File: src/rtl/fwd_writeback_pipe.sv
`default_nettype none
// ============================================================================
// Module   : fwd_writeback_pipe
// Purpose  : Destination/result pipeline MA -> WB -> WB2 that feeds the
//            operand-forwarding selector. It carries the rd / RegWEn tags and
//            the data for each stage, builds the EX ALU operands from the
//            hazard selects, detects load-use hazards (one-cycle bubble) and
//            drives the register-file write port from WB.
// Config   : `WB2_HOLD_EN  - when defined, WB2 stage registers exist and
//                            select 11 returns WB2 data. When undefined, WB2
//                            is absent (rd_wb2_o=0, regwen_wb2_o=0) and
//                            select 11 falls back to the register-file data.
// Ports    : clk, reset_n (sync, active-low)
//            hold_i, flush_i                 - freeze / kill entry to MA
//            ex_rd_i, ex_regwen_i, ex_is_load_i, ex_result_i - EX instruction
//            rs1_ex_i, rs2_ex_i, rs1_use_i, rs2_use_i      - EX sources
//            rs1_rf_i, rs2_rf_i              - register-file read data
//            load_data_i                     - memory read data for MA load
//            hazard_sel_a_i, hazard_sel_b_i  - 00 rf, 01 MA, 10 WB, 11 WB2
//            rd_*_o, regwen_*_o              - per-stage tags
//            alu_in_a_o, alu_in_b_o          - forwarded operands
//            wb_data_o                       - register-file write data
//            load_use_stall_o                - hold PC/IF/ID/EX this cycle
// Revision : 1.0 - initial release
// ============================================================================
module fwd_writeback_pipe #(
  parameter int XLEN   = 32,
  parameter int REG_AW = 5
) (
  input  logic              clk,
  input  logic              reset_n,
  input  logic              hold_i,
  input  logic              flush_i,
  input  logic [REG_AW-1:0] ex_rd_i,
  input  logic              ex_regwen_i,
  input  logic              ex_is_load_i,
  input  logic [XLEN-1:0]   ex_result_i,
  input  logic [REG_AW-1:0] rs1_ex_i,
  input  logic [REG_AW-1:0] rs2_ex_i,
  input  logic              rs1_use_i,
  input  logic              rs2_use_i,
  input  logic [XLEN-1:0]   rs1_rf_i,
  input  logic [XLEN-1:0]   rs2_rf_i,
  input  logic [XLEN-1:0]   load_data_i,
  input  logic [1:0]        hazard_sel_a_i,
  input  logic [1:0]        hazard_sel_b_i,
  output logic [REG_AW-1:0] rd_ma_o,
  output logic [REG_AW-1:0] rd_wb_o,
  output logic [REG_AW-1:0] rd_wb2_o,
  output logic              regwen_ma_o,
  output logic              regwen_wb_o,
  output logic              regwen_wb2_o,
  output logic [XLEN-1:0]   alu_in_a_o,
  output logic [XLEN-1:0]   alu_in_b_o,
  output logic [XLEN-1:0]   wb_data_o,
  output logic              load_use_stall_o
);

  localparam logic [1:0] SEL_RF   = 2'b00;
  localparam logic [1:0] SEL_MA   = 2'b01;
  localparam logic [1:0] SEL_WB   = 2'b10;
  localparam logic [1:0] SEL_WB2  = 2'b11;

  // MA stage
  logic [REG_AW-1:0] rd_ma_q,     rd_ma_d;
  logic              regwen_ma_q, regwen_ma_d;
  logic              is_load_ma_q, is_load_ma_d;
  logic [XLEN-1:0]   alu_ma_q,    alu_ma_d;
  // WB stage
  logic [REG_AW-1:0] rd_wb_q,     rd_wb_d;
  logic              regwen_wb_q, regwen_wb_d;
  logic [XLEN-1:0]   wb_data_q,   wb_data_d;

  // Operand returned by select 11 (WB2 data or register-file fallback)
  logic [XLEN-1:0]   w_sel11_a;
  logic [XLEN-1:0]   w_sel11_b;

  logic w_hit_rs1;
  logic w_hit_rs2;

  // Load-use hazard: the load result is only available after MA, so an EX
  // consumer of the load's rd must wait one cycle. rd==0 never has regwen set,
  // so x0 can never trigger a stall. Forced low while reset is asserted.
  assign w_hit_rs1        = rs1_use_i & (rd_ma_q == rs1_ex_i);
  assign w_hit_rs2        = rs2_use_i & (rd_ma_q == rs2_ex_i);
  assign load_use_stall_o = reset_n & regwen_ma_q & is_load_ma_q & (w_hit_rs1 | w_hit_rs2);

  // Next-state for MA and WB
  always_comb begin
    rd_ma_d      = rd_ma_q;
    regwen_ma_d  = regwen_ma_q;
    is_load_ma_d = is_load_ma_q;
    alu_ma_d     = alu_ma_q;
    rd_wb_d      = rd_wb_q;
    regwen_wb_d  = regwen_wb_q;
    wb_data_d    = wb_data_q;

    if (!hold_i) begin
      if (load_use_stall_o || flush_i) begin
        rd_ma_d      = '0;
        regwen_ma_d  = 1'b0;
        is_load_ma_d = 1'b0;
        alu_ma_d     = '0;
      end else begin
        rd_ma_d      = ex_rd_i;
        regwen_ma_d  = ex_regwen_i & (ex_rd_i != '0);
        is_load_ma_d = ex_is_load_i;
        alu_ma_d     = ex_result_i;
      end
      // WB always advances, even while MA takes a bubble
      rd_wb_d     = rd_ma_q;
      regwen_wb_d = regwen_ma_q;
      wb_data_d   = is_load_ma_q ? load_data_i : alu_ma_q;
    end
  end

  always_ff @(posedge clk) begin
    if (!reset_n) begin
      rd_ma_q      <= '0;
      regwen_ma_q  <= 1'b0;
      is_load_ma_q <= 1'b0;
      alu_ma_q     <= '0;
      rd_wb_q      <= '0;
      regwen_wb_q  <= 1'b0;
      wb_data_q    <= '0;
    end else begin
      rd_ma_q      <= rd_ma_d;
      regwen_ma_q  <= regwen_ma_d;
      is_load_ma_q <= is_load_ma_d;
      alu_ma_q     <= alu_ma_d;
      rd_wb_q      <= rd_wb_d;
      regwen_wb_q  <= regwen_wb_d;
      wb_data_q    <= wb_data_d;
    end
  end

`ifdef WB2_HOLD_EN
  // WB2 keeps the value just written to the register file for one more cycle,
  // covering a register file that cannot bypass a same-cycle write to a read.
  logic [REG_AW-1:0] rd_wb2_q,     rd_wb2_d;
  logic              regwen_wb2_q, regwen_wb2_d;
  logic [XLEN-1:0]   wb2_data_q,   wb2_data_d;

  always_comb begin
    rd_wb2_d     = rd_wb2_q;
    regwen_wb2_d = regwen_wb2_q;
    wb2_data_d   = wb2_data_q;
    if (!hold_i) begin
      rd_wb2_d     = rd_wb_q;
      regwen_wb2_d = regwen_wb_q;
      wb2_data_d   = wb_data_q;
    end
  end

  always_ff @(posedge clk) begin
    if (!reset_n) begin
      rd_wb2_q     <= '0;
      regwen_wb2_q <= 1'b0;
      wb2_data_q   <= '0;
    end else begin
      rd_wb2_q     <= rd_wb2_d;
      regwen_wb2_q <= regwen_wb2_d;
      wb2_data_q   <= wb2_data_d;
    end
  end

  assign rd_wb2_o     = rd_wb2_q;
  assign regwen_wb2_o = regwen_wb2_q;
  assign w_sel11_a    = wb2_data_q;
  assign w_sel11_b    = wb2_data_q;
`else
  assign rd_wb2_o     = '0;
  assign regwen_wb2_o = 1'b0;
  assign w_sel11_a    = rs1_rf_i;
  assign w_sel11_b    = rs2_rf_i;
`endif

  // Forwarding muxes, zero latency
  always_comb begin
    alu_in_a_o = rs1_rf_i;
    case (hazard_sel_a_i)
      SEL_RF:  alu_in_a_o = rs1_rf_i;
      SEL_MA:  alu_in_a_o = alu_ma_q;
      SEL_WB:  alu_in_a_o = wb_data_q;
      SEL_WB2: alu_in_a_o = w_sel11_a;
      default: alu_in_a_o = rs1_rf_i;
    endcase
  end

  always_comb begin
    alu_in_b_o = rs2_rf_i;
    case (hazard_sel_b_i)
      SEL_RF:  alu_in_b_o = rs2_rf_i;
      SEL_MA:  alu_in_b_o = alu_ma_q;
      SEL_WB:  alu_in_b_o = wb_data_q;
      SEL_WB2: alu_in_b_o = w_sel11_b;
      default: alu_in_b_o = rs2_rf_i;
    endcase
  end

  assign rd_ma_o     = rd_ma_q;
  assign regwen_ma_o = regwen_ma_q;
  assign rd_wb_o     = rd_wb_q;
  assign regwen_wb_o = regwen_wb_q;
  assign wb_data_o   = wb_data_q;

endmodule
`default_nettype wire
File: config.mk
export PLATFORM = ihp-sg13g2
export DESIGN_NAME = fwd_writeback_pipe
export DESIGN_NICKNAME = d
export VERILOG_FILES = /design/src/rtl/fwd_writeback_pipe.sv
export SDC_FILE = /design/constraint.sdc
export NUM_CORES = 1
export LEC_CHECK = 0
export BUFFER_PORTS_ARGS = -buffer_cell sg13g2_buf_2
export CORE_MARGIN = 25
export CORE_UTILIZATION = 47
export CTS_BUF_LIST = sg13g2_buf_8
export DETAILED_ROUTE_END_ITERATION = 8
export GPL_ROUTABILITY_DRIVEN = 0
export GPL_TIMING_DRIVEN = 0
export PLACE_DENSITY_LB_ADDON = 0.3
export SYNTH_ARGS = -nofsm -noshare
export SYNTH_HDL_FRONTEND = slang
export SYNTH_SLANG_ARGS = --single-unit
File: constraint.sdc
create_clock -name clk -period 1.1 [get_ports clk]
set_input_delay 0.11 -clock clk [delete_from_list [all_inputs] [get_ports clk]]
set_output_delay 0.11 -clock clk [all_outputs]
set_load 0.005 [all_outputs]
==> flow_summary.toml, run 1 <==
[layout]
final_layout_size_suffix_gt1_share_pct = 31.21
antenna-diode-count = 0
instances_no_fill = 1179
layout.nets = 1333
syn2layout_area_growth_pct = 42.29
fillCellCount = 1154

[worst_setup_path]
cp_data_arrival_time_ps = 1340
timing.critical_path.mode_cell = "sg13g2_buf_16"
cp_top_family = "buffers and inverters"
r2r.worst_path.cells = 9
regToRegStartpoint = "rd_ma_o[0]"
critical_path.max_fanout = 8
crit_path_capture_type = "flop"
crit_path_top_delay_cell = "sg13g2_dfrbpq_2"
startpoint_type = "flop"
reg2reg_setup_slack_ps = -130
critical_path.reg2reg.endpoint = "alu_ma_q[10]"
crit_buf_inv = 5
timing.critical_path.required_ps = 1210
critPathKind = "flop to flop"
critPathMaxStageDelay_ps = 200
worstPathCellList = "xor2_1 -> nor3_2 -> a221oi_1 -> buf_4 -> buf_8 -> buf_16 -> buf_16 -> buf_16 -> a21o_1"

[power]
seq_power_share_pct = 54.2
total_power_density_per_cell_area_nw_per_um2 = 488.5
internal-power_mw = 5.782
power.switching_fraction_pct = 20.98
share_comb_of_total_power_pct = 19.3
p_total_mw = 7.318
p_leak_nw = 534.4
fraction_of_power_consumed_by_the_clock_network_pct = 26.5
vdd.ir_drop.worst_mv = 17.18
power.net_switching_mw = 1.536

[logic_synthesis]
yosys_warnings = 1
netlist-cell-type-count = 26
synth.area.top_cells = "sg13g2_dfrbpq_1, sg13g2_mux2_1, sg13g2_a21oi_1, sg13g2_o21ai_1, sg13g2_and2_1"
yosysSeqAreaShare_pct = 35.83
synthDominantCellAreaShare_pct = 35.83
synth.largest_area_cell = "sg13g2_dfrbpq_1"
synth_seq_cells = 77
synth.top_cells.by_count = "sg13g2_a21oi_1, sg13g2_o21ai_1, sg13g2_and2_1"
synth.avg_cell_area_sq_um = 14.11
synth_cells = 746
postSynth.topFlopCell = "sg13g2_dfrbpq_1"
syn-cell-area_sq_um = 10530

[clock_network]
cts_htree_levels = 4
worstSkewPairLatency_ps = 230
root_buffer = "sg13g2_buf_8"
clk_transition_reported_paths_ps = 30
clock-sinks = 77
cts_inserted_buffers = 17
cts_max_path_buffers = 2
ctsHoldBuffers = 0
tritoncts_clock_tree = "done"

[timing]
worst_clock_skew_ps = 4.327
post-route-period-util_pct = 111.5
unrepaired_setup_endpoints_after_global_routing = "true"
max_clock_freq_ghz = 0.8151
finalHoldViolCount = 0
min_period_ps = 1227
slew_violations = 0
tightestPinTransition_ps = 244.6
worst_slack_ps = -126.8
report.final.setup_viol = 39
slew-limit-headroom_pct = 90.24
max_fanout_violation_count = 1
final.setup.tns_ps = -3221

[placement]
buffer_ports.inserted = 257
place.detailed.hpwl_um = 31030
dp_cells = 1145
placement.setup.worst_slack_ps = -702.3

[detailed_routing]
dr_wl_metal3_um = 16840
detailroute.wirelength.metal4_um = 1545
via_density_per_instance = 5.604
route.detailed.drc = 0
highest_layer = "Metal5"
postRouteAntennaNets = 0
1st_iter_drt_viols = 406
detailroute.via_count = 6607
detail_route.first_pass.iterations = 4
detail_route.wirelength_um = 37100
wl_per_cell_um = 31.47
metal2_length_um = 18700

[outcome]
failed_checks = "max-fanout violations, negative setup slack"
outcome = "finished, violations left"

[die]
top_level_pins = 270
floorplan.tapcells = 0
floorplan.core_area_sq_um = 21940
chipWidth_um = 199.7
initial_utilization_pct = 48.00
chipHeight_um = 199.7
design.die.area_sq_um = 39870
row_count = 39

[grt]
wire_length_of_the_first_global_routing_pass_um = 53170
antenna_found_initial = 0
grt_usage_pct = 12.22
grt_start_max_net_pins = 17
total_overflow_reported_by_the_global_router = 0
grt_pass1_vias = 6797

[min_path]
min-delay-path-class = "input port to flop"
hold_start = "ex_result_i[24]"
hold-path-cell-count = 2
worst_hold_path.endpoint = "alu_ma_q[24]"

[job]
max_cap_violations = 0
-- worst max-delay path by stage --
stage / start / endpoint / slack, ps / cells past startpoint
finish: rd_ma_o[0] / alu_ma_q[10] / -130 / 9
global route: rd_ma_o[0] / alu_ma_q[3] / -200 / 8
CTS: rd_ma_o[3] / alu_ma_q[10] / -140 / 9
detailed placement: hold_i / alu_ma_q[10] / -700 / 11
global placement: rd_ma_o[4] / alu_ma_q[10] / -120 / 7
floorplan: is_load_ma_q / alu_ma_q[10] / 50 / 8
-- layout by cell type (no fill, tap or decap), drive strengths merged, types with 4 or more instances in the layout --
master / synthesis / final
and2: 79 / 79
tiehi: 1 / 77
nor2: 64 / 64
inv: 1 / 4
tielo: 1 / 6
nor2b: 33 / 33
buf: 73 / 422
o21ai: 96 / 96
nand2: 32 / 32
mux2: 70 / 70
a21oi: 96 / 96
xnor2: 6 / 6
nand2b: 66 / 66
a21o: 39 / 39
xor2: 4 / 4
dfrbpq: 77 / 77
-- worst reg2reg max path, stage delays in order (launching register included) --
cell	delay, ps
sg13g2_dfrbpq_2	200
sg13g2_xor2_1	130
sg13g2_nor3_2	60
sg13g2_a221oi_1	190
sg13g2_buf_4	150
sg13g2_buf_8	80
sg13g2_buf_16	70
sg13g2_buf_16	70
sg13g2_buf_16	70
sg13g2_a21o_1	100
-- routing by layer --
metal,global-route usage (%),up-vias
Metal5,0,-
Metal3,19.88,197
Metal4,0.4606,2
Metal1,-,3359
Metal2,29.65,3049
-- power groups by stage --
stage | logic (mW) | clock network [mW] | registers [mW]
2_1_floorplan | 0.668 | 0 | 3.98
3_5_place_dp | 1.29 | 0 | 4.00
5_1_grt | 1.54 | 2.07 | 3.97
3_3_place_gp | 1.21 | 0 | 4.00
4_1_cts | 1.36 | 1.96 | 3.96
6_report | 1.42 | 1.94 | 3.97
-- cell families after synthesis --
kind of cell / synth area share, %
flip-flops: 35.83
other: 0.1379
XOR/XNOR: 1.379
buffers and inverters: 6.376
AO/OA/AOI/OAI: 21.49
multiplexers: 12.06
AND/OR/NAND/NOR: 22.73
-- metrics by stage --
step                      utilization (%)  hold WS (ps)  cell area [sq um]
after floorplan                         -         234.2              11120
after global placement              61.31         297.6              13450
after detailed placement            63.33         298.9              13890
after CTS                           67.30         47.68              14760
after global routing                68.30         41.17              14980
final                               68.30         68.59              14980
-- what timing repair did --
item,CTS,global route
gates resized for setup,89,38
pin swaps,22,11
setup endpoints to repair,131,125
setup buffers,18,1
-- layout make-up --
type | count | area [sq um] | share of cell area [%]
Inverter | 1 | 5.443 | 0.03633
Tie cell | 83 | 602.4 | 4.021
Multi-Input combinational cell | 593 | 6084 | 40.61
Clock buffer | 17 | 401.0 | 2.677
Buffer | 72 | 733.0 | 4.893
Clock inverter | 3 | 16.33 | 0.1090
Sequential cell | 77 | 3785 | 25.26
Timing Repair Buffer | 333 | 3355 | 22.39
-- registers in the layout (all words and copies together), names as in the netlist --
signal,flops
alu_ma_q,32
is_load_ma_q,1
rd_ma_o,5
rd_wb_o,5
regwen_ma_o,1
regwen_wb_o,1
wb_data_o,32
Note: power is estimated with default switching activity, not from simulation.
==> inputs of run 2 (changes only) <==
--- a/config.mk
+++ b/config.mk
@@ -6,7 +6,6 @@
 export NUM_CORES = 1
 export LEC_CHECK = 0
 export BUFFER_PORTS_ARGS = -buffer_cell sg13g2_buf_2
-export CORE_MARGIN = 25
 export CORE_UTILIZATION = 47
 export CTS_BUF_LIST = sg13g2_buf_8
 export DETAILED_ROUTE_END_ITERATION = 8
==> run 2 against run 1 <==
  * The flow still finishes with violations (max-fanout violations, negative setup slack)
  * Worst hold slack worse by 0.94 ps
  * Via count is 0.94% higher
  * Total power is 0.65% higher
  * Clock skew is 3.4 ps higher
  * Maximum frequency is 3.5% lower
  * Global-route usage is 1.4 points higher
  * First-iteration DRC count is 8.6% lower
  * Critical path type unchanged
  * Critical endpoint is now alu_ma_q[11]
  * Largest power group unchanged
  * Highest routed layer unchanged
==> flow_summary.toml, run 2 (synthesis gave the netlist of run 1 again) <==
[layout]
syn2layout_area_growth_pct = 43.84
sequential_cell_area_sq_um = 3785
layout.cells.most_common = "sg13g2_buf_2"
fillCellCount = 1119
final_layout_size_suffix_gt1_share_pct = 30.66
antenna-diode-count = 0
layout.nets = 1338
layout_common_cells = "sg13g2_buf_2, sg13g2_o21ai_1, sg13g2_a21oi_1"
multi_input_combinational_cell_area_sq_um = 6075

[grt]
total_overflow_reported_by_the_global_router = 0
grt_start_max_net_pins = 17
antenna_found_initial = 0
grt_pass1_vias = 6723
wire_length_of_the_first_global_routing_pass_um = 51510
grt_usage_pct = 13.60

[clock_network]
cts_max_path_buffers = 2
worstSkewPairLatency_ps = 230
tritoncts_clock_tree = "done"
clk_transition_reported_paths_ps = 30
cts_inserted_buffers = 17
cts_htree_levels = 4
ctsHoldBuffers = 0
root_buffer = "sg13g2_buf_8"
clock-sinks = 77

[detailed_routing]
postRouteAntennaNets = 0
1st_iter_drt_viols = 371
detail_route.wirelength_um = 35430
detailroute.via_count = 6669
route.detailed.drc = 0
detail_route.first_pass.iterations = 4
via_density_per_instance = 5.633
wl_per_cell_um = 29.93

[worst_setup_path]
critical_path.max_fanout = 8
critPathKind = "flop to flop"
reg2reg_setup_slack_ps = -170
cp_data_arrival_time_ps = 1380
timing.critical_path.required_ps = 1210
critical_path.reg2reg.endpoint = "alu_ma_q[11]"
crit_path_capture_type = "flop"
startpoint_type = "flop"
regToRegStartpoint = "is_load_ma_q"
r2r.worst_path.cells = 9

[timing]
report.final.setup_viol = 40
tightestPinTransition_ps = 275.8
holdWs_ps = 67.65
max_fanout_violation_count = 1
finalHoldViolCount = 0
post-route-period-util_pct = 115.6
slew-limit-headroom_pct = 89.00
worst_clock_skew_ps = 7.743
slew_violations = 0
unrepaired_setup_endpoints_after_global_routing = "true"
max_clock_freq_ghz = 0.7867
final.setup.tns_ps = -4844
min_period_ps = 1271
worst_slack_ps = -171.2

[min_path]
min-delay-path-class = "input port to flop"
worst_hold_path.endpoint = "alu_ma_q[29]"
hold_start = "ex_result_i[29]"
hold-path-cell-count = 2

[die]
row_count = 39
top_level_pins = 270
chipWidth_um = 184.7
floorplan.tapcells = 0
initial_utilization_pct = 47.84
floorplan.core_area_sq_um = 22010
chipHeight_um = 184.7
design.die.area_sq_um = 34100

[job]
max_cap_violations = 0

[power]
total_power_density_per_cell_area_nw_per_um2 = 486.4
p_leak_nw = 539.9
vdd.ir_drop.worst_mv = 9.095

[placement]
buffer_ports.inserted = 257
place.detailed.hpwl_um = 29230

[outcome]
outcome = "finished, violations left"
failed_checks = "max-fanout violations, negative setup slack"
-- run 2: per-stage QoR --
step,cells,utilization [%],instance area [sq um],setup WS (ps),power (mW)
6_report,1184,68.82,15140,-171.2,7.366
5_1_grt,1184,68.82,15140,-237.7,7.615
4_1_cts,1177,67.61,14880,-156.3,7.319
3_5_place_dp,1145,63.12,13890,-681.7,5.289
3_3_place_gp,1084,61.11,13450,-93.36,5.200
2_1_floorplan,827,-,11120,45.80,4.647
-- run 2: where the power goes --
| part | switching, mW | internal (mW) | total (mW) |
|---|---|---|---|
| Sequential | 0.0619 | 3.91 | 3.97 |
| Combinational | 0.674 | 0.764 | 1.44 |
| Clock | 0.826 | 1.13 | 1.96 |
-- run 2: cell type report --
type	instances	share of cell area [%]
inverters	1	0.03594
flip-flops and latches	77	24.99
multi-input cells	593	40.11
plain buffers	71	5.128
clock buffers	17	2.648
tie cells	83	3.977
repair buffers	339	23.00
clock inverters	3	0.1078
-- run 2: worst max-delay path, cell delays in order (launching register included) --
cell and delay, ps:
sg13g2_dfrbpq_2 190, sg13g2_nand3_1 170, sg13g2_nor3_2 150, sg13g2_a221oi_1 130, sg13g2_buf_4 110, sg13g2_buf_8 80, sg13g2_buf_16 70, sg13g2_buf_16 70
sg13g2_buf_16 80, sg13g2_a21o_1 100
-- run 2: routing by layer --
layer,vias up,GRT usage (%),routed length (um)
Metal1,3371,-,-
Metal2,3077,33.14,18050
Metal3,219,22.23,16150
Metal4,2,0.1054,1234
Metal5,-,0,2
-- run 2: worst max-delay path by stage --
stage / start / end / slack, ps
4_1_cts: rd_ma_o[4] / alu_ma_q[11] / -160
5_1_grt: is_load_ma_q / alu_ma_q[12] / -240
3_5_place_dp: hold_i / alu_ma_q[12] / -680
6_report: is_load_ma_q / alu_ma_q[11] / -170
2_1_floorplan: is_load_ma_q / alu_ma_q[10] / 50
3_3_place_gp: is_load_ma_q / alu_ma_q[9] / -90
-- run 2: repair_timing --
item / CTS / global route
pin swaps: 25 / 15
endpoints found under the hold margin: 0 / 0
gates resized for setup: 101 / 36
endpoints found under the setup margin: 133 / 123
setup buffers: 17 / 10
